This design was run with a modified .lib file in place of the original IHP SG13G2 PDK's. Gate delays, capacitances and power were changed (see the excerpt below), so these are not the results of the original IHP SG13G2. The PDK's .lef, .gds and wire RC files are unchanged.

===== src/rtl/da_serial_tx_if.sv =====
// da_serial_tx_if
//   Handshake and serial-lane bundle for the DA bit-serial transmitter.
//   Upstream side: x_in0..2, x_valid -> x_ready.
//   Downstream side: ser_hold -> ser_x0..2, ser_valid, ser_first, ser_last.
//   Status: busy.
//   Modports:
//     slave  - the transmitter itself
//     master - whoever drives samples and consumes the serial lanes
interface da_serial_tx_if #(
  parameter int W = 4
);
  logic signed [W-1:0] x_in0;
  logic signed [W-1:0] x_in1;
  logic signed [W-1:0] x_in2;
  logic                x_valid;
  logic                x_ready;
  logic                ser_hold;
  logic                ser_x0;
  logic                ser_x1;
  logic                ser_x2;
  logic                ser_valid;
  logic                ser_first;
  logic                ser_last;
  logic                busy;

  modport slave (
    input  x_in0, x_in1, x_in2, x_valid, ser_hold,
    output x_ready, ser_x0, ser_x1, ser_x2, ser_valid, ser_first, ser_last, busy
  );

  modport master (
    output x_in0, x_in1, x_in2, x_valid, ser_hold,
    input  x_ready, ser_x0, ser_x1, ser_x2, ser_valid, ser_first, ser_last, busy
  );
endinterface


===== src/rtl/da_serial_tx.sv =====
// da_serial_tx
//   Bit-serial transmitter feeding a distributed-arithmetic inner-product
//   core. Sample triples are buffered in a 2-entry FIFO and sent LSB-first
//   on three parallel lanes, with frame-start (ser_first) and sign-bit
//   (ser_last) markers, followed by GAP idle cycles.
//   Ports:
//     clk    - system clock, rising edge
//     reset  - synchronous, active-high
//     bus    - da_serial_tx_if.slave (sample handshake, serial lanes, busy)
//   Parameters:
//     W   - sample width, 2..16
//     GAP - idle cycles after each frame, 0..7
//
//   state   | meaning
//   --------+-----------------------------------------------------------
//   S_IDLE  | waiting; loads FIFO head when non-empty and not held
//   S_SHIFT | presenting bits 1..W-1 of the loaded frame
//   S_GAP   | inter-frame idle, counts down GAP cycles ignoring ser_hold
module da_serial_tx #(
  parameter int W   = 4,
  parameter int GAP = 1
) (
  input  logic          clk,
  input  logic          reset,
  da_serial_tx_if.slave bus
);

  typedef enum logic [1:0] {
    S_IDLE  = 2'd0,
    S_SHIFT = 2'd1,
    S_GAP   = 2'd2
  } state_t;

  localparam int         FW   = 3 * W;
  localparam logic [4:0] LAST = 5'(W - 1);

  state_t        r_state;
  logic [FW-1:0] r_mem [2];
  logic          r_wptr;
  logic          r_rptr;
  logic [1:0]    r_count;
  logic [W-1:0]  r_sh0;
  logic [W-1:0]  r_sh1;
  logic [W-1:0]  r_sh2;
  logic [4:0]    r_idx;
  logic [2:0]    r_gap;
  logic          r_ser_x0;
  logic          r_ser_x1;
  logic          r_ser_x2;
  logic          r_ser_valid;
  logic          r_ser_first;
  logic          r_ser_last;

  logic          w_push;
  logic          w_pop;
  logic [FW-1:0] w_head;
  logic [W-1:0]  w_h0;
  logic [W-1:0]  w_h1;
  logic [W-1:0]  w_h2;

  assign bus.x_ready = (r_count < 2'd2);
  assign w_push      = bus.x_valid & bus.x_ready;
  // Load condition doubles as the FIFO pop; no bypass, so a word pushed
  // this edge is not visible to the load until the next edge.
  assign w_pop       = (r_state == S_IDLE) & (r_count != 2'd0) & ~bus.ser_hold;
  assign w_head      = r_mem[r_rptr];
  assign w_h0        = w_head[W-1:0];
  assign w_h1        = w_head[2*W-1:W];
  assign w_h2        = w_head[3*W-1:2*W];

  always_ff @(posedge clk) begin
    if (reset) begin
      r_wptr  <= 1'b0;
      r_rptr  <= 1'b0;
      r_count <= 2'd0;
    end else begin
      if (w_push) begin
        r_mem[r_wptr] <= {bus.x_in2, bus.x_in1, bus.x_in0};
        r_wptr        <= ~r_wptr;
      end
      if (w_pop) begin
        r_rptr <= ~r_rptr;
      end
      if (w_push && !w_pop) begin
        r_count <= r_count + 2'd1;
      end else if (!w_push && w_pop) begin
        r_count <= r_count - 2'd1;
      end
    end
  end

  always_ff @(posedge clk) begin
    if (reset) begin
      r_state     <= S_IDLE;
      r_idx       <= 5'd0;
      r_gap       <= 3'd0;
      r_sh0       <= '0;
      r_sh1       <= '0;
      r_sh2       <= '0;
      r_ser_x0    <= 1'b0;
      r_ser_x1    <= 1'b0;
      r_ser_x2    <= 1'b0;
      r_ser_valid <= 1'b0;
      r_ser_first <= 1'b0;
      r_ser_last  <= 1'b0;
    end else begin
      // Markers are only ever high alongside a presented bit; data bits
      // keep their last value whenever nothing is presented.
      r_ser_valid <= 1'b0;
      r_ser_first <= 1'b0;
      r_ser_last  <= 1'b0;
      case (r_state)
        S_IDLE: begin
          if (w_pop) begin
            r_ser_x0    <= w_h0[0];
            r_ser_x1    <= w_h1[0];
            r_ser_x2    <= w_h2[0];
            r_ser_valid <= 1'b1;
            r_ser_first <= 1'b1;
            r_sh0       <= w_h0 >> 1;
            r_sh1       <= w_h1 >> 1;
            r_sh2       <= w_h2 >> 1;
            r_idx       <= 5'd1;
            r_state     <= S_SHIFT;
          end
        end
        S_SHIFT: begin
          if (!bus.ser_hold) begin
            r_ser_x0    <= r_sh0[0];
            r_ser_x1    <= r_sh1[0];
            r_ser_x2    <= r_sh2[0];
            r_ser_valid <= 1'b1;
            r_sh0       <= r_sh0 >> 1;
            r_sh1       <= r_sh1 >> 1;
            r_sh2       <= r_sh2 >> 1;
            r_idx       <= r_idx + 5'd1;
            if (r_idx == LAST) begin
              r_ser_last <= 1'b1;
              r_idx      <= 5'd0;
              // With no gap, returning to IDLE lets the next frame load on
              // the very next edge, giving contiguous frames.
              if (GAP > 0) begin
                r_state <= S_GAP;
                r_gap   <= 3'(GAP);
              end else begin
                r_state <= S_IDLE;
              end
            end
          end
        end
        S_GAP: begin
          r_gap <= r_gap - 3'd1;
          if (r_gap == 3'd1) begin
            r_state <= S_IDLE;
          end
        end
        default: r_state <= S_IDLE;
      endcase
    end
  end

  assign bus.ser_x0    = r_ser_x0;
  assign bus.ser_x1    = r_ser_x1;
  assign bus.ser_x2    = r_ser_x2;
  assign bus.ser_valid = r_ser_valid;
  assign bus.ser_first = r_ser_first;
  assign bus.ser_last  = r_ser_last;
  assign bus.busy      = (r_state != S_IDLE) | (r_count != 2'd0);

endmodule


===== src/flat_wrapper.sv =====
// flat-port wrapper written by rule: the top's interface ports become plain ports
module da_serial_tx_flat 
#(
  parameter int W   = 4,
  parameter int GAP = 1
)
  (clk, reset, bus_x_in0, bus_x_in1, bus_x_in2, bus_x_valid, bus_ser_hold, bus_x_ready, bus_ser_x0, bus_ser_x1, bus_ser_x2, bus_ser_valid, bus_ser_first, bus_ser_last, bus_busy);
  da_serial_tx_if #(.W(W)) bus_i ();
  input  logic clk;
  input  logic reset;
  input wire logic [$bits(bus_i.x_in0)-1:0] bus_x_in0;
  input wire logic [$bits(bus_i.x_in1)-1:0] bus_x_in1;
  input wire logic [$bits(bus_i.x_in2)-1:0] bus_x_in2;
  input wire logic [$bits(bus_i.x_valid)-1:0] bus_x_valid;
  input wire logic [$bits(bus_i.ser_hold)-1:0] bus_ser_hold;
  output wire logic [$bits(bus_i.x_ready)-1:0] bus_x_ready;
  output wire logic [$bits(bus_i.ser_x0)-1:0] bus_ser_x0;
  output wire logic [$bits(bus_i.ser_x1)-1:0] bus_ser_x1;
  output wire logic [$bits(bus_i.ser_x2)-1:0] bus_ser_x2;
  output wire logic [$bits(bus_i.ser_valid)-1:0] bus_ser_valid;
  output wire logic [$bits(bus_i.ser_first)-1:0] bus_ser_first;
  output wire logic [$bits(bus_i.ser_last)-1:0] bus_ser_last;
  output wire logic [$bits(bus_i.busy)-1:0] bus_busy;
  assign bus_i.x_in0 = bus_x_in0;
  assign bus_i.x_in1 = bus_x_in1;
  assign bus_i.x_in2 = bus_x_in2;
  assign bus_i.x_valid = bus_x_valid;
  assign bus_i.ser_hold = bus_ser_hold;
  assign bus_x_ready = bus_i.x_ready;
  assign bus_ser_x0 = bus_i.ser_x0;
  assign bus_ser_x1 = bus_i.ser_x1;
  assign bus_ser_x2 = bus_i.ser_x2;
  assign bus_ser_valid = bus_i.ser_valid;
  assign bus_ser_first = bus_i.ser_first;
  assign bus_ser_last = bus_i.ser_last;
  assign bus_busy = bus_i.busy;
  da_serial_tx #(.W(W), .GAP(GAP)) u_core (.clk(clk), .reset(reset), .bus(bus_i));
endmodule

===== config.mk =====
export PLATFORM = ihp-sg13g2
export DESIGN_NAME = da_serial_tx_flat
export DESIGN_NICKNAME = d
export VERILOG_FILES = /design/src/rtl/da_serial_tx_if.sv /design/src/rtl/da_serial_tx.sv /design/src/flat_wrapper.sv
export SDC_FILE = /design/constraint.sdc
export NUM_CORES = 1
export LEC_CHECK = 0
export ABC_AREA = 1
export BUFFER_PORTS_ARGS = -buffer_cell sg13g2_buf_2
export CAP_MARGIN = 25
export CELL_PAD_IN_SITES_DETAIL_PLACEMENT = 0
export CELL_PAD_IN_SITES_GLOBAL_PLACEMENT = 2
export CORE_ASPECT_RATIO = 2
export CORE_MARGIN = 20
export CORE_UTILIZATION = 42
export DETAILED_ROUTE_END_ITERATION = 7
export LIB_FILES = /design/modified/sg13g2_stdcell_typ_1p20V_25C.lib
export PLACE_DENSITY = 0.93
export SKIP_CTS_REPAIR_TIMING = 1
export SYNTH_ARGS = -nofsm -noshare
export SYNTH_HDL_FRONTEND = slang
export SYNTH_SLANG_ARGS = --single-unit

===== constraint.sdc =====
create_clock -name clk -period 1.5 [get_ports clk]
set_input_delay 0.3 -clock clk [delete_from_list [all_inputs] [get_ports clk]]
set_output_delay 0.3 -clock clk [all_outputs]
set_load 0.05 [all_outputs]

===== ihp-sg13g2_excerpts/config.mk =====
# Excerpt of ihp-sg13g2/config.mk
# The design's config.mk overrides what is set with ?=.
export DONT_USE_CELLS += \
sg13g2_lgcp_1 \
sg13g2_sighold \
sg13g2_slgcp_1 \
sg13g2_dfrbp_2
export IO_PLACER_V ?= Metal2
export IO_PLACER_H ?= Metal3
export MIN_ROUTING_LAYER    ?= Metal2
export MAX_ROUTING_LAYER    ?= Metal5

===== ihp-sg13g2_excerpts/tech.lef =====
# Excerpt of ihp-sg13g2/lef/sg13g2_tech.lef
LAYER Metal2
  TYPE ROUTING ;
  DIRECTION VERTICAL ;
  PITCH 0.48 ;
  WIDTH 0.20 ;
END Metal2
LAYER Metal3
  TYPE ROUTING ;
  DIRECTION HORIZONTAL ;
  PITCH 0.42 ;
  WIDTH 0.20 ;
END Metal3
LAYER Metal4
  TYPE ROUTING ;
  DIRECTION VERTICAL ;
  PITCH 0.48 ;
  WIDTH 0.20 ;
END Metal4
LAYER Metal5
  TYPE ROUTING ;
  DIRECTION HORIZONTAL ;
  PITCH 0.42 ;
  WIDTH 0.20 ;
END Metal5
# Excerpt of ihp-sg13g2/lef/sg13g2_stdcell.lef
SITE CoreSite
  CLASS CORE ;
  SIZE 0.48 BY 3.78 ;
END CoreSite

===== ihp-sg13g2_excerpts/setRC.tcl =====
# Excerpt of ihp-sg13g2/setRC.tcl
# kohm/um and pF/um, for estimates until the routed wires are extracted.
set_layer_rc -layer Metal2 -resistance 2.53519E-03 -capacitance 1.69121E-04
set_layer_rc -layer Metal3 -resistance 1.54329E-03 -capacitance 1.82832E-04
set_layer_rc -layer Metal4 -resistance 6.31424E-04 -capacitance 1.66454E-04
set_layer_rc -layer Metal5 -resistance 6.84051E-04 -capacitance 8.57431E-05
set_wire_rc -signal -resistance 2.07259E-03 -capacitance 1.73072E-04
set_wire_rc -clock -resistance 2.48603E-03 -capacitance 1.44812E-04

===== ihp-sg13g2_excerpts/modified/cells.lib =====
/* modified .lib: these are not the original PDK's values */
/* An excerpt, not the whole library; the values are the modified ones that the flow read. It holds,
   for a selection of cell families, the type with the most instances after synthesis (run 1). It
   also covers part of the worst setup path after layout (run 1). Some of that path's arcs have
   their delay table, with only the index points near the path's slews and loads. Of an arc's
   conditions, only those that set its delay on the path are kept. The other tables are samples, cut
   to their first index points. Everything else is left out. */
/* /design/modified/sg13g2_stdcell_typ_1p20V_25C.lib (modified) */
library (sg13g2_stdcell_typ_1p20V_25C) {
  delay_model : table_lookup;
  capacitive_load_unit (1,pf);
  leakage_power_unit : "1pW";
  time_unit : "1ns";
  voltage_unit : "1V";
  nom_voltage : 1.2;
  power_lut_template (POWER_7x7ds1) {
    variable_1 : input_transition_time;
    variable_2 : total_output_net_capacitance;
  }
  lu_table_template (TIMING_DELAY_7x7ds1) {
    variable_1 : input_net_transition;
    variable_2 : total_output_net_capacitance;
  }
  power_lut_template (passive_POWER_7x1ds1) {
    variable_1 : input_transition_time;
  }
  cell (sg13g2_a21oi_1) {
    area : 9.072;
    cell_leakage_power : 146.531;
    pin (Y) {
      direction : "output";
      function : "!((A1*A2)+B1)";
      timing () {
        related_pin : "B1";
        timing_sense : negative_unate;
        timing_type : combinational;
        when : "(A1 * !A2)";
        cell_rise (TIMING_DELAY_7x7ds1) {
          index_1 ("0.0186, 0.0966");
          index_2 ("0.001, 0.0234, 0.039");
          values ( \
            "0.0261086, 0.10495, 0.158391", \
            "0.0421698, 0.12574, 0.179328" \
          );
        }
      }
    }
    pin (A1) {
      direction : "input";
      capacitance : 0.00268239;
      rise_capacitance : 0.00265747;
      fall_capacitance : 0.00270731;
    }
    pin (A2) {
      direction : "input";
      capacitance : 0.00271405;
      rise_capacitance : 0.00275528;
      fall_capacitance : 0.00267281;
    }
    pin (B1) {
      direction : "input";
      capacitance : 0.00256168;
      rise_capacitance : 0.00262443;
      fall_capacitance : 0.00249893;
    }
  }
  cell (sg13g2_and3_1) {
    area : 12.7008;
    cell_leakage_power : 241.992;
    pin (X) {
      direction : "output";
      function : "(A*B*C)";
      timing () {
        related_pin : "A";
        timing_sense : positive_unate;
        timing_type : combinational;
        cell_rise (TIMING_DELAY_7x7ds1) {
          index_1 ("0.0186, 0.0966, 0.174");
          index_2 ("0.001, 0.0234, 0.039");
          values ( \
            "0.0476472, 0.0877192, 0.11102", \
            "0.064501, 0.104844, 0.128297", \
            "0.07677, 0.117926, 0.141391" \
          );
        }
      }
    }
    pin (A) {
      direction : "input";
      capacitance : 0.00281465;
      rise_capacitance : 0.00280675;
      fall_capacitance : 0.00282254;
    }
    pin (B) {
      direction : "input";
      capacitance : 0.002791;
      rise_capacitance : 0.00283775;
      fall_capacitance : 0.00274424;
    }
    pin (C) {
      direction : "input";
      capacitance : 0.00279995;
      rise_capacitance : 0.00286004;
      fall_capacitance : 0.00273987;
    }
  }
  cell (sg13g2_buf_1) {
    area : 7.2576;
    pin (X) {
      direction : "output";
      function : "A";
      timing () {
        related_pin : "A";
        timing_sense : positive_unate;
        timing_type : combinational;
        cell_rise (TIMING_DELAY_7x7ds1) {
          index_1 ("0.0186, 0.0966");
          index_2 ("0.0234, 0.039");
          values ( \
            "0.0830268, 0.114402", \
            "0.107444, 0.13887" \
          );
        }
      }
    }
    pin (A) {
      direction : "input";
      capacitance : 0.00289714;
      rise_capacitance : 0.00293469;
      fall_capacitance : 0.00285958;
    }
  }
  cell (sg13g2_buf_2) {
    area : 9.072;
    cell_leakage_power : 177.914;
    pin (X) {
      direction : "output";
      function : "A";
      timing () {
        related_pin : "A";
        timing_sense : positive_unate;
        timing_type : combinational;
        cell_fall (TIMING_DELAY_7x7ds1) {
          index_1 ("0.0186, 0.0966");
          index_2 ("0.001, 0.0468");
          values ( \
            "0.0439543, 0.088249", \
            "0.0700767, 0.115307" \
          );
        }
      }
    }
    pin (A) {
      direction : "input";
      capacitance : 0.00335265;
      rise_capacitance : 0.00340864;
      fall_capacitance : 0.00329667;
    }
  }
  cell (sg13g2_dfrbpq_1) {
    area : 48.9888;
    cell_leakage_power : 433.939;
    pin (Q) {
      direction : "output";
      function : "IQ";
      timing () {
        related_pin : "CLK";
        timing_sense : non_unate;
        timing_type : rising_edge;
        cell_rise (TIMING_DELAY_7x7ds1) {
          index_1 ("0.0186, 0.0966, 0.174");
          index_2 ("0.001, 0.0234");
          values ( \
            "0.123486, 0.175029", \
            "0.153168, 0.205165", \
            "0.173446, 0.225348" \
          );
        }
      }
    }
    pin (CLK) {
      direction : "input";
      capacitance : 0.00293586;
      rise_capacitance : 0.00314751;
      fall_capacitance : 0.00268893;
      internal_power () {
        rise_power (passive_POWER_7x1ds1) {
          index_1 ("0.0186, 0.0966, 0.174");
          values ( \
            "0.0185586, 0.0179096, 0.017954" \
          );
        }
      }
    }
    pin (D) {
      direction : "input";
      capacitance : 0.0015048;
      rise_capacitance : 0.0014941;
      fall_capacitance : 0.0015155;
    }
    pin (RESET_B) {
      direction : "input";
      capacitance : 0.00539186;
      rise_capacitance : 0.00540239;
      fall_capacitance : 0.00538308;
    }
    ff (IQ,IQN) {
      clear : "RESET_B'";
      clocked_on : "CLK";
      next_state : "D";
    }
  }
  cell (sg13g2_inv_1) {
    area : 5.4432;
    cell_leakage_power : 105.845;
    pin (Y) {
      direction : "output";
      function : "!(A)";
    }
    pin (A) {
      direction : "input";
      capacitance : 0.00361299;
      rise_capacitance : 0.00367819;
      fall_capacitance : 0.00354779;
    }
  }
  cell (sg13g2_inv_2) {
    area : 7.2576;
    pin (Y) {
      direction : "output";
      function : "!(A)";
      timing () {
        related_pin : "A";
        timing_sense : negative_unate;
        timing_type : combinational;
        cell_rise (TIMING_DELAY_7x7ds1) {
          index_1 ("0.0186, 0.0966");
          index_2 ("0.001, 0.0468");
          values ( \
            "0.0119808, 0.0564824", \
            "0.0225545, 0.0848997" \
          );
        }
      }
    }
    pin (A) {
      direction : "input";
      capacitance : 0.00715035;
      rise_capacitance : 0.00727826;
      fall_capacitance : 0.00702242;
    }
  }
  cell (sg13g2_mux2_1) {
    area : 18.144;
    cell_leakage_power : 418.776;
    pin (X) {
      direction : "output";
      function : "(!S*A0)+(S*A1)";
      timing () {
        related_pin : "A0";
        timing_sense : positive_unate;
        timing_type : combinational;
        cell_rise (TIMING_DELAY_7x7ds1) {
          index_1 ("0.0186, 0.0966, 0.174");
          index_2 ("0.001, 0.0234");
          values ( \
            "0.0404365, 0.076582", \
            "0.0586134, 0.0949291", \
            "0.0709826, 0.107755" \
          );
        }
      }
    }
    pin (A0) {
      direction : "input";
      capacitance : 0.00344788;
      rise_capacitance : 0.00350053;
      fall_capacitance : 0.00339522;
    }
    pin (A1) {
      direction : "input";
      capacitance : 0.00357692;
      rise_capacitance : 0.00362936;
      fall_capacitance : 0.00352448;
    }
    pin (S) {
      direction : "input";
      capacitance : 0.00626238;
      rise_capacitance : 0.00631977;
      fall_capacitance : 0.006205;
    }
  }
  cell (sg13g2_nand2_1) {
    area : 7.2576;
    cell_leakage_power : 134.055;
    pin (Y) {
      direction : "output";
      function : "!(A*B)";
      internal_power () {
        related_pin : "B";
        rise_power (POWER_7x7ds1) {
          index_1 ("0.0186, 0.0966, 0.174");
          index_2 ("0.001, 0.0234, 0.039");
          values ( \
            "0.00257032, 0.00276473, 0.00273221", \
            "0.00236931, 0.00258536, 0.0025922", \
            "0.0025226, 0.0025041, 0.00255299" \
          );
        }
      }
    }
    pin (A) {
      direction : "input";
      capacitance : 0.00352083;
      rise_capacitance : 0.00357172;
      fall_capacitance : 0.00346995;
    }
    pin (B) {
      direction : "input";
      capacitance : 0.00363331;
      rise_capacitance : 0.00377716;
      fall_capacitance : 0.00348944;
    }
  }
  cell (sg13g2_nand3_1) {
    area : 9.072;
    pin (Y) {
      direction : "output";
      function : "!(A*B*C)";
      timing () {
        related_pin : "C";
        timing_sense : negative_unate;
        timing_type : combinational;
        cell_fall (TIMING_DELAY_7x7ds1) {
          index_1 ("0.0186, 0.0966, 0.174");
          index_2 ("0.001, 0.0234");
          values ( \
            "0.0331476, 0.111658", \
            "0.0480779, 0.129783", \
            "0.0579356, 0.145106" \
          );
        }
      }
    }
    pin (A) {
      direction : "input";
      capacitance : 0.00351332;
      rise_capacitance : 0.0035572;
      fall_capacitance : 0.00346944;
    }
    pin (B) {
      direction : "input";
      capacitance : 0.00367158;
      rise_capacitance : 0.00380019;
      fall_capacitance : 0.00354297;
    }
    pin (C) {
      direction : "input";
      capacitance : 0.00363459;
      rise_capacitance : 0.00378231;
      fall_capacitance : 0.00348687;
    }
  }
  cell (sg13g2_nor2_1) {
    area : 7.2576;
    cell_leakage_power : 66.3388;
    pin (Y) {
      direction : "output";
      function : "!(A+B)";
      timing () {
        related_pin : "A";
        timing_sense : negative_unate;
        timing_type : combinational;
        cell_rise (TIMING_DELAY_7x7ds1) {
          index_1 ("0.0186, 0.0966");
          index_2 ("0.001, 0.0234");
          values ( \
            "0.0411089, 0.169459", \
            "0.0642984, 0.199959" \
          );
        }
      }
    }
    pin (A) {
      direction : "input";
      capacitance : 0.00374004;
      rise_capacitance : 0.00370498;
      fall_capacitance : 0.00377509;
    }
    pin (B) {
      direction : "input";
      capacitance : 0.00359044;
      rise_capacitance : 0.00368111;
      fall_capacitance : 0.00349977;
    }
  }
  cell (sg13g2_o21ai_1) {
    area : 9.072;
    cell_leakage_power : 139.304;
    pin (Y) {
      direction : "output";
      function : "!((A1+A2)*B1)";
      timing () {
        related_pin : "A2";
        timing_sense : negative_unate;
        timing_type : combinational;
        cell_fall (TIMING_DELAY_7x7ds1) {
          index_1 ("0.0966, 0.174");
          index_2 ("0.001, 0.0234, 0.039");
          values ( \
            "0.0344111, 0.0928076, 0.128566", \
            "0.0413992, 0.108709, 0.146163" \
          );
        }
      }
      internal_power () {
        related_pin : "B1";
        rise_power (POWER_7x7ds1) {
          index_1 ("0.0186, 0.0966, 0.174");
          index_2 ("0.001, 0.0234, 0.039");
          values ( \
            "0.00236481, 0.00308194, 0.00307129", \
            "0.00215065, 0.00275236, 0.00280677", \
            "0.0023577, 0.00255036, 0.00274077" \
          );
        }
      }
    }
    pin (A1) {
      direction : "input";
      capacitance : 0.00343898;
      rise_capacitance : 0.00353346;
      fall_capacitance : 0.0033445;
    }
    pin (A2) {
      direction : "input";
      capacitance : 0.00340741;
      rise_capacitance : 0.00359809;
      fall_capacitance : 0.00321673;
    }
    pin (B1) {
      direction : "input";
      capacitance : 0.00327382;
      rise_capacitance : 0.00336561;
      fall_capacitance : 0.00318203;
    }
  }
  cell (sg13g2_tiehi) {
    area : 7.2576;
    cell_leakage_power : 76.0666;
    pin (L_HI) {
      direction : "output";
      function : "1";
    }
  }
  cell (sg13g2_xnor2_1) {
    area : 14.5152;
    cell_leakage_power : 342.79;
    pin (Y) {
      direction : "output";
      function : "!(A^B)";
      timing () {
        related_pin : "A";
        timing_sense : non_unate;
        timing_type : combinational;
        cell_rise (TIMING_DELAY_7x7ds1) {
          index_1 ("0.0186, 0.0966");
          index_2 ("0.001, 0.0234");
          values ( \
            "0.0353575, 0.12117", \
            "0.0532596, 0.142079" \
          );
        }
      }
    }
    pin (A) {
      direction : "input";
      capacitance : 0.00618397;
      rise_capacitance : 0.00622048;
      fall_capacitance : 0.00614746;
    }
    pin (B) {
      direction : "input";
      capacitance : 0.00559714;
      rise_capacitance : 0.00562057;
      fall_capacitance : 0.00557371;
    }
  }
}

# results with the modified .lib
==> Yosys cells after proc, flatten, opt, wreduce, memory -nomap -nowiden <==
Memory sizes are Yosys's and may differ from the RTL's. A register that Yosys moved wholly into a read port is not among the register bits.
Index checks and enable logic that the tools add are counted.
{ "totals": {"ff_bits": 32, "ramBits": 24, "in_bits": 16, "output_inout_bits": 8, "wordCells": 94, "memories": 1} }
{ "op_classes": {"n_addsub": 4, "n_lt_le_gt_ge": 1, "n_eq_ne": 8, "muxes": 41, "bitwise": 9, "reduce_logical": 15} }
{ "mem_list": {"columns": ["name", "depth", "width", "read_ports", "rd_ports_with_merged_regs", "write_ports", "line", "text"], "rows": [
  ["u_core.r_mem", 2, 12, 1, 1, 1, "da_serial_tx.sv:38", "logic [FW-1:0] r_mem [2];"]
]} }
{ "ops": {"columns": ["operator", "n"], "rows": [
  ["4-bit two-way mux", 6],
  ["4-bit case mux with 2 select lines", 3],
  ["5-bit two-way mux", 3],
  ["1-bit two-way mux", 14],
  ["2-bit two-way mux", 6],
  ["5-bit case mux with 2 select lines", 1],
  ["2-bit nonzero test", 5],
  ["1-bit case mux with 2 select lines", 4],
  ["3-bit two-way mux", 2],
  ["2-bit by 1-bit inequality test with 1-bit output, second input constant", 3],
  ["2-bit case mux with 3 select lines", 1],
  ["3-bit case mux with 2 select lines", 1],
  ["3-bit AND reduction", 2],
  ["5-bit by 1-bit adder with 5-bit output, second input constant", 1],
  ["5-bit by 2-bit equality test with 1-bit output, second input constant", 1],
  ["1-bit NOT", 5],
  ["4-bit AND reduction", 1],
  ["1-bit AND", 3],
  ["3-bit by 1-bit equality test with 1-bit output, second input constant", 1],
  ["3-bit OR reduction", 1],
  ["3-bit by 1-bit subtractor with 3-bit output, second input constant", 1],
  ["2-bit by 1-bit adder with 2-bit output, second input constant", 1],
  ["2-bit by 1-bit equality test with 1-bit output, second input constant", 1],
  ["2-bit equality test, second input constant", 1],
  ["8 further kinds", 10]
]} }

==> Depth between registers and ports, before layout <==
Gate-level depths: netlist (run 1).
{ "logic_depth": {"depth_word": 6, "depth_mapped": 8, "ltp_nobuf": 8} }

==> Worst setup path after synthesis (run 1) <==
Ideal clock, no wire load.
{ "synth_timing": {"path_type": "reg2out", "from": "register u_core.r_count[1]", "to": "output bus_busy", "arrival_time_ps": 453, "required_time_ps": 1200, "slack_ps": 747, "stages_incl_launch_ff": 4, "path_buffers": 0, "path_cell_list": "dfrbpq_1 > inv_2 > nand2_1 > nand2b_1"} }
{ "synth_between": {"elab_chain_cells": 2} }
{ "synth_lines": {"columns": ["element", "line", "text"], "rows": [
  ["from (decl)", "da_serial_tx.sv:41", "logic [1:0] r_count;"],
  ["from (signal assigned)", "da_serial_tx.sv:85", "r_count <= r_count + 2'd1;"],
  ["from (signal assigned)", "da_serial_tx.sv:87", "r_count <= r_count - 2'd1;"],
  ["2-bit nonzero test", "da_serial_tx.sv:168", "assign bus.busy = (r_state != S_IDLE) | (r_count != 2'd0);"],
  ["1-bit OR", "da_serial_tx.sv:168", null],
  ["to (decl)", "flat_wrapper.sv:23", "output wire logic [$bits(bus_i.busy)-1:0] bus_busy;"]
]} }
Every way passes these cells.

==> Worst setup path in the final report (run 1) <==
{ "layout_timing": {"from": "input bus_ser_hold", "to": "register u_core.r_sh1[0]"} }
{ "layout_between": {"elab_chain_cells": 4, "word_cells_on_any_way": 5, "cone_classes": "2 x eq/ne; 2 x bitwise; 1 x reduce/logical"} }
{ "layout_lines": {"columns": ["element", "line", "text"], "rows": [
  ["from (decl)", "flat_wrapper.sv:15", "input wire logic [$bits(bus_i.ser_hold)-1:0] bus_ser_hold;"],
  ["1-bit NOT", "da_serial_tx.sv:65", "assign w_pop = (r_state == S_IDLE) & (r_count != 2'd0) & ~bus.ser_hold;"],
  ["1-bit AND", "da_serial_tx.sv:65", null],
  ["2-bit by 1-bit inequality test with 1-bit output (no line)", null, null],
  ["3-bit AND reduction (no line) (*)", null, null],
  ["to (signal assigned)", "da_serial_tx.sv:121", "r_sh1 <= w_h1 >> 1;"],
  ["to (signal assigned)", "da_serial_tx.sv:134", "r_sh1 <= r_sh1 >> 1;"],
  ["to (decl)", "da_serial_tx.sv:43", "logic [W-1:0] r_sh1;"]
]} }
Mark *: on every way between the ends. The rest lies on a longest branch, timed or not.
A chain may end at the register's enable or synchronous reset.

==> The excerpt's cells in the synthesized netlist (run 1) <==
{ "synth_cell_usage": {"columns": ["cell", "n", "area_um2"], "rows": [
  ["o21ai_1", 55, 499.0],
  ["dfrbpq_1", 54, 2645.4],
  ["nand2_1", 47, 341.1],
  ["inv_1", 29, 157.9],
  ["a21oi_1", 27, 244.9],
  ["mux2_1", 11, 199.6],
  ["nand3_1", 10, 90.7],
  ["nor2_1", 7, 50.8],
  ["inv_2", 6, 43.5],
  ["buf_2", 5, 45.4],
  ["buf_1", 4, 29.0],
  ["xnor2_1", 2, 29.0],
  ["and3_1", 1, 12.7],
  ["tiehi", 1, 7.3],
  ["types not in the excerpt (10)", 27, 288.5],
  ["total", 286, 4684.7]
]} }

==> Cell delays on the worst setup path of the routed design (run 1) <==
With extracted wires. A load is pins plus wire; the timer also models wire resistance, so a delay can differ from the table's value at that load.
{ "layout_launch": {"path_type": "in2reg", "port_arrival_ns": 0.3000} }
{ "layout_arcs": {"columns": ["cell", "arc", "edges", "wire_delay_in_ns", "in_slew_ns", "output_load_pF", "cell_delay_ns"], "rows": [
  ["buf_2", "A to X", "fall to fall", 0.0000, 0.0001, 0.0163, 0.0524],
  ["inv_2", "A to Y", "fall to rise", 0.0001, 0.0262, 0.0076, 0.0197],
  ["nand3_1", "C to Y", "rise to fall", 0.0000, 0.0158, 0.0218, 0.1051],
  ["inv_1", "A to Y", "fall to rise", 0.0002, 0.1137, 0.0075, 0.0460],
  ["nand2_2", "A to Y", "rise to fall", 0.0001, 0.0360, 0.0155, 0.0381],
  ["nand2_2", "A to Y", "fall to rise", 0.0001, 0.0341, 0.0431, 0.0516],
  ["buf_1", "A to X", "rise to rise", 0.0006, 0.0582, 0.0299, 0.1082],
  ["buf_1", "A to X", "rise to rise", 0.0005, 0.0920, 0.0325, 0.1241],
  ["o21ai_1", "A2 to Y", "rise to fall", 0.0003, 0.0994, 0.0030, 0.0400],
  ["a21oi_1", "B1 to Y", "fall to rise", 0.0000, 0.0264, 0.0040, 0.0384]
]} }
{ "layout_capture": {"arrival_time_ns": 0.9257, "required_time_ns": 1.5388, "slack_ns": 0.6131} }

# results with the modified .lib
==> results of run 1 <==
## per-stage QoR
stage,cells,worst slack [ps],hold slack (ps),utilization
final,376,613,204,0.513
after floorplan,339,747,191,-
after global placement,365,522,197,0.492
after detailed placement,365,484,200,0.492
after CTS,376,624,205,0.513
after global routing,376,564,214,0.513
## cell usage after synthesis (2+ instances only)
cell type and n:
a21oi_1 27, buf_1 4, buf_2 5, buf_4 2
dfrbpq_1 54, inv_1 29, inv_2 6, mux2_1 11
nand2_1 47, nand2_2 3, nand2b_1 14, nand3_1 10
nand3b_1 2, nor2_1 7, o21ai_1 55, xnor2_1 2
## flip-flops by register name, indices dropped and copies added, names as in the netlist, named ones only
signal / flops
u_core.r_idx: 5
u_core.bus.ser_valid: 1
u_core.r_mem: 24
u_core.r_sh1: 3
u_core.r_state: 2
u_core.r_rptr: 1
u_core.r_count: 2
u_core.r_sh2: 3
u_core.bus.ser_last: 1
u_core.bus.ser_x2: 1
u_core.bus.ser_x1: 1
u_core.bus.ser_x0: 1
u_core.bus.ser_first: 1
u_core.r_gap: 3
u_core.r_wptr: 1
u_core.r_sh0: 3
## cell families after synthesis
| logic type | count (synthesis) | share of synthesized area |
|---|---|---|
| buf+inv | 47 | 0.0701 |
| xor+xnor | 2 | 0.00620 |
| flops | 54 | 0.565 |
| mux | 11 | 0.0426 |
| simple gates | 88 | 0.154 |
| other cells | 1 | 0.00155 |
| compound gates | 83 | 0.161 |
## path summary, 6_finish.rpt
kind / startpoint / end / slack, ps / depth (start not counted)
hold reg to reg: u_core.r_mem[1][1]$_DFFE_PP_ / u_core.r_mem[1][1]$_DFFE_PP_ / 200 / 2
setup reg to reg: u_core.r_state[0]$_SDFFE_PP0P_ / u_core.r_sh1[0]$_SDFFE_PP0P_ / 640 / 8
setup / recovery: bus_ser_hold / u_core.r_sh1[0]$_SDFFE_PP0P_ / 610 / 10
hold / removal: u_core.r_mem[1][1]$_DFFE_PP_ / u_core.r_mem[1][1]$_DFFE_PP_ / 200 / 2
## worst max-delay path, delay by kind of cell
kind	cells	cell delay (ps)
buffers and inverters	5	350
AO/OA/AOI/OAI	2	80
AND/OR/NAND/NOR	3	200
## power by group
group          internal [µW]  switching [µW]
sequential              3800            90.2
clock                    545             366
combinational            262             287
## cell usage in the layout (no fill, tap or decap), types with 2 or more instances in the layout
cell type	n
inv_1	29
nand2b_1	14
a21oi_1	27
xnor2_1	2
nand2_2	3
mux2_1	11
inv_2	6
nand3_1	10
dfrbpq_1	54
tiehi	54
buf_8	9
o21ai_1	55
nor2_1	7
nand2_1	47
buf_2	23
nand3b_1	2
buf_1	17
## layout make-up
cell class              count  area [µm²]  share of cell area
flip-flops and latches     54        2650               0.482
tie cells                  54         392              0.0714
multi-input cells         184        1700               0.311
clock buffers              11         227              0.0413
inverters                  35         201              0.0367
repair buffers             38         318              0.0579
## layer usage
metal / track usage / vias up / share of wire
Metal5: 0 / - / 0
Metal4: 0 / 0 / 0.012
Metal1: - / 1106 / -
Metal3: 0.0634 / 28 / 0.34
Metal2: 0.146 / 832 / 0.65
==> qor.yml, run 1 <==
worst_ir_drop_vdd_mv: 11.6
wl_metal2_um: 4730
clock_skew_ps: 2.87
drt-initial-drc-count: 80
io_buffers: 23
crit_type: "primary input to flip-flop"
slowest_delay_ps: 120
htree_levels: 3
overflow: 0
post-synth-top-area-fraction: 0.565
die_area_mm2: 0.0217
drcViolationCount: 0
final_antenna_net_count: 0
vias_per_cell: 5.23
drv_fanout: 0
crit_arrival_ps: 930
rows: 38
ys_ff_latch: 54
cap_viol_max_count: 0
critPathSlowestCell: "buf_1"
cts_tree: "done"
slew_viol_final: 0
dp_hpwl_um: 5700
clock.fmax_mhz: 1130
fin_tns_setup_ps: 0
synth_area_leaders: "dfrbpq_1 56%, o21ai_1 11%, nand2_1 7.3%, a21oi_1 5.2%, mux2_1 4.3%"
drive_above_1_share: 0.112
period_share: 0.591
start_util: 0.438
setup_violations: 0
worstPathMaxFanout: 8
grtUsageTotal: 0.0504
min_period_ps: 887
worst_pin_slew_ps: 198
p_leak_uw: 0.436
die_h_um: 189
final_hold_viol_count: 0
power_uw: 5350
yosys.area.top_type: "dfrbpq_1"
rsz0062_at_grt: "no"
clk_pin_slew_ps: 20
postRouteWirelength_um: 7330
hold_path.class: "flip-flop to flip-flop"
outcome: "finished, final reports clean"
gp_congestion: 0.482
die-width_um: 115
core_area_mm2: 0.0107
drt_pass1_iterations: 4
worstPathRequired_ps: 1540
synth.cell_area_mm2: 0.00468
antenna_found_initial: 0
grt_first_pass_wirelength_um: 11600
synth_area_per_cell_um2: 16.4
placed_area_mm2: 0.00526
ios: 24
route.metal3.wl_um: 2510
relSlewSlack: 0.921
vias: 1966
fin_nets: 392
grt_max_degree: 9
netlist_instances: 286
power_density_mw_per_mm2: 975
num_tap_cells: 0
design_area_mm2: 0.00549
n_antenna_cell: 0
clk_path_buf_depth: 2
clk_latency_ps: 130
wl_metal4_um: 88
synth_sequential_area_ratio: 0.565
clock-root-buffer: "buf_8"
yosysWarnings: 1
synth-main-ff-cell: "dfrbpq_1"
area_delta_synth_final_pct: 17.1
fill_cells: 642
cts.sinks: 54
cp_cell_sequence: "buf_2 > inv_2 > nand3_1 > inv_1 > nand2_2 > nand2_2 > buf_1 > buf_1 > o21ai_1 > a21oi_1"
synth_cell_type_count: 24
wl_per_cell_um: 19.5
numCtsBuffers: 9
crit_path_end_kind: "flip-flop"
grt_pass1_vias: 1863
start_kind: "primary input"
Note: power is estimated with default switching activity, not from simulation.
==> inputs of run 2 (changes only) <==
--- a/config.mk
+++ b/config.mk
@@ -12,10 +12,10 @@
 export CELL_PAD_IN_SITES_GLOBAL_PLACEMENT = 2
 export CORE_ASPECT_RATIO = 2
 export CORE_MARGIN = 20
-export CORE_UTILIZATION = 42
+export CORE_UTILIZATION = 39
 export DETAILED_ROUTE_END_ITERATION = 7
 export LIB_FILES = /design/modified/sg13g2_stdcell_typ_1p20V_25C.lib
-export PLACE_DENSITY = 0.93
+export PLACE_DENSITY = 0.87
 export SKIP_CTS_REPAIR_TIMING = 1
 export SYNTH_ARGS = -nofsm -noshare
 export SYNTH_HDL_FRONTEND = slang
==> constraint.sdc (replaced) <==
create_clock -name clk -period 0.89 [get_ports clk]
set_input_delay 0.178 -clock clk [delete_from_list [all_inputs] [get_ports clk]]
set_output_delay 0.178 -clock clk [all_outputs]
set_load 0.05 [all_outputs]
# results with the modified .lib
==> qor.yml, run 2 (synthesis results as in run 1) <==
dp_hpwl_um: 5730  # +0.65%
grt_pass1_vias: 1981  # +6.3%
largest_reg_flops: 24  # unchanged
start_kind: "flip-flop"
antenna_found_initial: 0  # unchanged
drive_above_1_share: 0.118  # +0.00641
worstHoldStart: "bus_x_in1[2]"
drcViolationCount: 0  # unchanged
min_period_ps: 750
outcome: "finished, final reports clean"
r2r_cells: 6  # -2
cap_viol_max_count: 0  # unchanged
slew_viol_final: 0  # unchanged
dp.cells: 370  # +1.4%
final_antenna_net_count: 0  # unchanged
worst_pin_slew_ps: 156  # -42.1 ps
final_common_cell: "o21ai_1"
worstHoldPathCells: 3  # +1
die_area_mm2: 0.0229  # +5.5%
cts.sinks: 54  # unchanged
vias: 1947  # -0.97%
final_hold_viol_count: 0  # unchanged
area_delta_synth_final_pct: 18.2
clk_latency_ps: 130  # about the same
die_h_um: 195  # +3.0%
wl_per_cell_um: 19.1  # -2.2%
drt-initial-drc-count: 64  # -20%
clk_path_buf_depth: 2  # unchanged
rows: 40  # +5.3%
clock_skew_ps: 3.64  # +0.768 ps
core_area_mm2: 0.0117  # +9.3%
setup_violations: 0  # unchanged
htree_levels: 3  # unchanged
cts_tree: "done"
n_antenna_cell: 0  # unchanged
vias_per_cell: 5.11  # -2.3%
min_delay_worst_endpoint: "u_core.r_mem[1][6]$_DFFE_PP_"
grtUsageTotal: 0.0466  # -0.00380
top_register: "u_core.r_mem"
start_util: 0.401  # -0.0374
postRouteWirelength_um: 7260  # -0.93%
crit_arrival_ps: 570  # -360 ps
numCtsBuffers: 9  # unchanged
worst_ir_drop_vdd_mv: 10.3  # -11%
clk_pin_slew_ps: 20  # about the same
period_share: 0.842
reg2reg_from: "u_core.r_count[1]$_SDFFE_PP0P_"
grt_max_degree: 9  # unchanged
ios: 24  # unchanged
worstReg2RegEnd: "u_core.r_mem[0][9]$_DFFE_PP_"
ff2ff_setup_slack_ps: 180  # -460 ps
gp_congestion: 0.482  # -0.10%
largestRegisters: "u_core.r_mem x24, u_core.r_idx x5"
fill_cells: 733  # +14%
power_uw: 9020  # +69%
crit_path_end_kind: "output pin"
crit_type: "flip-flop to output pin"
num_tap_cells: 0  # unchanged
overflow: 0  # unchanged
grt_first_pass_wirelength_um: 11700  # +0.68%
drt_pass1_iterations: 4  # unchanged
instances_no_fill: 381  # +1.3%
fin_tns_setup_ps: 0  # unchanged
p_leak_uw: 0.510  # +17%
rsz0062_at_grt: "no"
worstPathMaxFanout: 4  # -4
fin_nets: 397  # +1.3%
hold_path.class: "primary input to flip-flop"
clock.fmax_mhz: 1330
final_cell_mix: "55 x o21ai_1, 54 x dfrbpq_1, 54 x tiehi, 47 x nand2_1, 29 x inv_1"
io_buffers: 23  # unchanged
power_density_mw_per_mm2: 1630  # +67%
drv_fanout: 0  # unchanged
worstPathRequired_ps: 710  # -830 ps
die-width_um: 118  # +2.5%
clock-root-buffer: "buf_8"
relSlewSlack: 0.938  # +0.0168
-- run 2: worst max path at each step --
stage                                           to  depth (start not counted)  slack (ps)                      startpoint
CTS                                       bus_busy                          4         130  u_core.r_count[1]$_SDFFE_PP0P_
detailed placement    u_core.r_sh1[0]$_SDFFE_PP0P_                          9         130                    bus_ser_hold
floorplan                                 bus_busy                          3         260  u_core.r_count[1]$_SDFFE_PP0P_
finish                                    bus_busy                          4         140  u_core.r_count[1]$_SDFFE_PP0P_
global route                              bus_busy                          4          80  u_core.r_count[1]$_SDFFE_PP0P_
global placement    u_core.bus.ser_x2$_SDFFE_PP0P_                          9         140                    bus_ser_hold
-- run 2: where the power goes --
part	internal [µW]	total (µW)	switching [µW]
Sequential	6400	6550	149
Clock	919	1530	608
Combinational	456	937	481
Total	7780	9020	1240
-- run 2: cell type report --
type	instances	area (µm²)	area share
multi-input combinational	184	1700	0.308
sequential	54	2650	0.478
timing repair buffer	43	370	0.0668
tie	54	392	0.0708
inverter	35	201	0.0364
clock buffer	11	227	0.0409
-- run 2: metrics by stage --
stage	utilization	worst slack (ps)	area [µm²]	hold WS, ps
after floorplan	-	259	5070	191
after global placement	0.455	141	5310	198
after detailed placement	0.455	131	5310	199
after CTS	0.474	126	5540	160
after global routing	0.474	78.9	5540	160
final	0.474	140	5540	169
-- run 2: metal layers --
| layer | track usage | wire (µm) | vias to the layer above |
|---|---|---|---|
| Metal1 | - | - | 1125 |
| Metal4 | 0 | 69 | 2 |
| Metal3 | 0.0599 | 2560 | 17 |
| Metal2 | 0.136 | 4630 | 803 |
| Metal5 | 0 | 1 | - |
-- run 2: critical path, cell delays in order, from the launching register on --
cell and delay [ps]:
dfrbpq_1 160, inv_2 40, nand2_1 80, nand2b_1 70, buf_2 100
==> inputs of run 3 (changes only) <==
==> constraint.sdc (replaced) <==
create_clock -name clk -period 0.8 [get_ports clk]
set_input_delay 0.16 -clock clk [delete_from_list [all_inputs] [get_ports clk]]
set_output_delay 0.16 -clock clk [all_outputs]
set_load 0.05 [all_outputs]
# results with the modified .lib
==> qor.yml, run 3 (synthesis results as in run 1) <==
outcome: "finished, final reports clean"
gp_congestion: 0.481  # -0.23%
vias: 2006  # +3.0%
io_buffers: 23  # unchanged
relSlewSlack: 0.933  # -0.00481
grtUsagemetal4: 0  # unchanged
final_cell_mix: "55 x o21ai_1, 54 x dfrbpq_1, 54 x tiehi, 47 x nand2_1, 29 x inv_1"
clk_pin_slew_ps: 20  # about the same
grt_pass1_vias: 2060  # +4.0%
cts.sinks: 54  # unchanged
start_util: 0.401  # unchanged
cp_cell_sequence: "nor2_1 > nand2b_1 > buf_2"
worstPathMaxFanout: 4  # unchanged
numCtsBuffers: 9  # unchanged
hold-worst-slack_ps: 141  # -27.8 ps
htree_levels: 3  # unchanged
slowest_delay_ps: 170  # about the same
min_period_ps: 746
worst_pin_slew_ps: 168  # +12.1 ps
crit_buf_inv: 1  # -1
final_antenna_net_count: 0  # unchanged
clk_latency_ps: 130  # about the same
area_delta_synth_final_pct: 18.8
drcViolationCount: 0  # unchanged
crit_type: "flip-flop to output pin"
period_share: 0.933
final_hold_viol_count: 0  # unchanged
worst_ir_drop_vdd_mv: 14.2  # +38%
top_register: "u_core.r_mem"
overflow: 0  # unchanged
slew_viol_final: 0  # unchanged
start_kind: "flip-flop"
vias_per_cell: 5.21  # +2.0%
drt_pass1_iterations: 4  # unchanged
largestRegisters: "u_core.r_mem x24, u_core.r_idx x5"
clock-root-buffer: "buf_8"
die_h_um: 195  # unchanged
final_util: 0.476  # +0.00217
setup_violations: 0  # unchanged
largest_reg_flops: 24  # unchanged
instances_no_fill: 385  # +1.0%
fin_nets: 401  # +1.0%
placed_area_mm2: 0.00533  # +0.41%
crit_arrival_ps: 590  # +20 ps
busiest_layer: "Metal2"
power_density_mw_per_mm2: 1810  # +11%
fill_cells: 726  # -0.95%
fin_tns_setup_ps: 0  # unchanged
drt-initial-drc-count: 101  # +58%
die_area_mm2: 0.0229  # unchanged
wl_per_cell_um: 19.4  # +1.9%
dp.cells: 374  # +1.1%
dp_hpwl_um: 5780  # +0.87%
postRouteWirelength_um: 7470  # +2.9%
grt_first_pass_wirelength_um: 12200  # +4.3%
hold_path.class: "primary input to flip-flop"
final_common_cell: "o21ai_1"
antenna_found_initial: 0  # unchanged
cts_tree: "done"
grt.metal3_usage: 0.0620  # +0.00217
drive_above_1_share: 0.117  # -0.00123
grtUsageTotal: 0.0490  # +0.00243
worstPathRequired_ps: 640  # -70 ps
grt_max_degree: 9  # unchanged
die-width_um: 118  # unchanged
p_leak_uw: 0.509  # -0.13%
design_area_mm2: 0.00556  # +0.46%
ios: 24  # unchanged
cap_viol_max_count: 0  # unchanged
clock.fmax_mhz: 1340
metal2_usage: 0.144  # +0.00836
crit_path_end_kind: "output pin"
clk_path_buf_depth: 2  # unchanged
drv_fanout: 0  # unchanged
rows: 40  # unchanged
crit_family: "simple AND/OR/NAND/NOR gates"
core_area_mm2: 0.0117  # unchanged
clock_skew_ps: 3.25  # -0.382 ps
num_tap_cells: 0  # unchanged
n_antenna_cell: 0  # unchanged
rsz0062_at_grt: "no"
critPathSlowestCell: "dfrbpq_1"
## run 3: changes by cell type in the layout (fill, tap and decap cells not counted), sizes merged
| cell | before | now |
|---|---|---|
| buf | 54 | 58 |
## run 3: worst reg2reg max path: cells and delay by family (launching register included)
kind / cells / stage delay (ps)
flops: 1 / 150
compound gates: 1 / 50
simple gates: 2 / 190
buf+inv: 3 / 220
## run 3: final cells by class
type	instances	area (µm²)	share of cell area
clock buffer	11	227	0.0408
timing repair buffer	47	392	0.0704
sequential	54	2650	0.475
tie	54	392	0.0704
multi-input combinational	184	1710	0.307
inverter	35	201	0.0362
## run 3: power by group
group | switching (µW) | internal (µW)
logic | 548 | 514
clock network | 704 | 1020
registers | 168 | 7120
total | 1420 | 8660
## run 3: path summary, 6_finish.rpt
kind                            slack (ps)                            end                      startpoint  depth (start not counted)
worst min register to register         210   u_core.r_mem[0][4]$_DFFE_PP_    u_core.r_mem[0][4]$_DFFE_PP_                          2
worst max-delay path                    50                       bus_busy  u_core.r_state[0]$_SDFFE_PP0P_                          3
worst min-delay path                   140   u_core.r_gap[1]$_SDFFE_PP0P_                           reset                          2
worst max register to register          90  u_core.r_mem[0][11]$_DFFE_PP_  u_core.r_count[1]$_SDFFE_PP0P_                          6
## run 3: per-layer routing
metal,routed length (µm),vias up
Metal3,2730,14
Metal2,4700,867
Metal5,0,-
Metal4,44,0
Metal1,-,1125
## run 3: metrics by stage
stage | worst slack (ps) | power (µW)
final | 53.8 | 10100
after global routing | 1.06 | 10400
after CTS | 39.7 | 10100
after detailed placement | 66.1 | 8400
after global placement | 70.6 | 8380
after floorplan | 177 | 8140
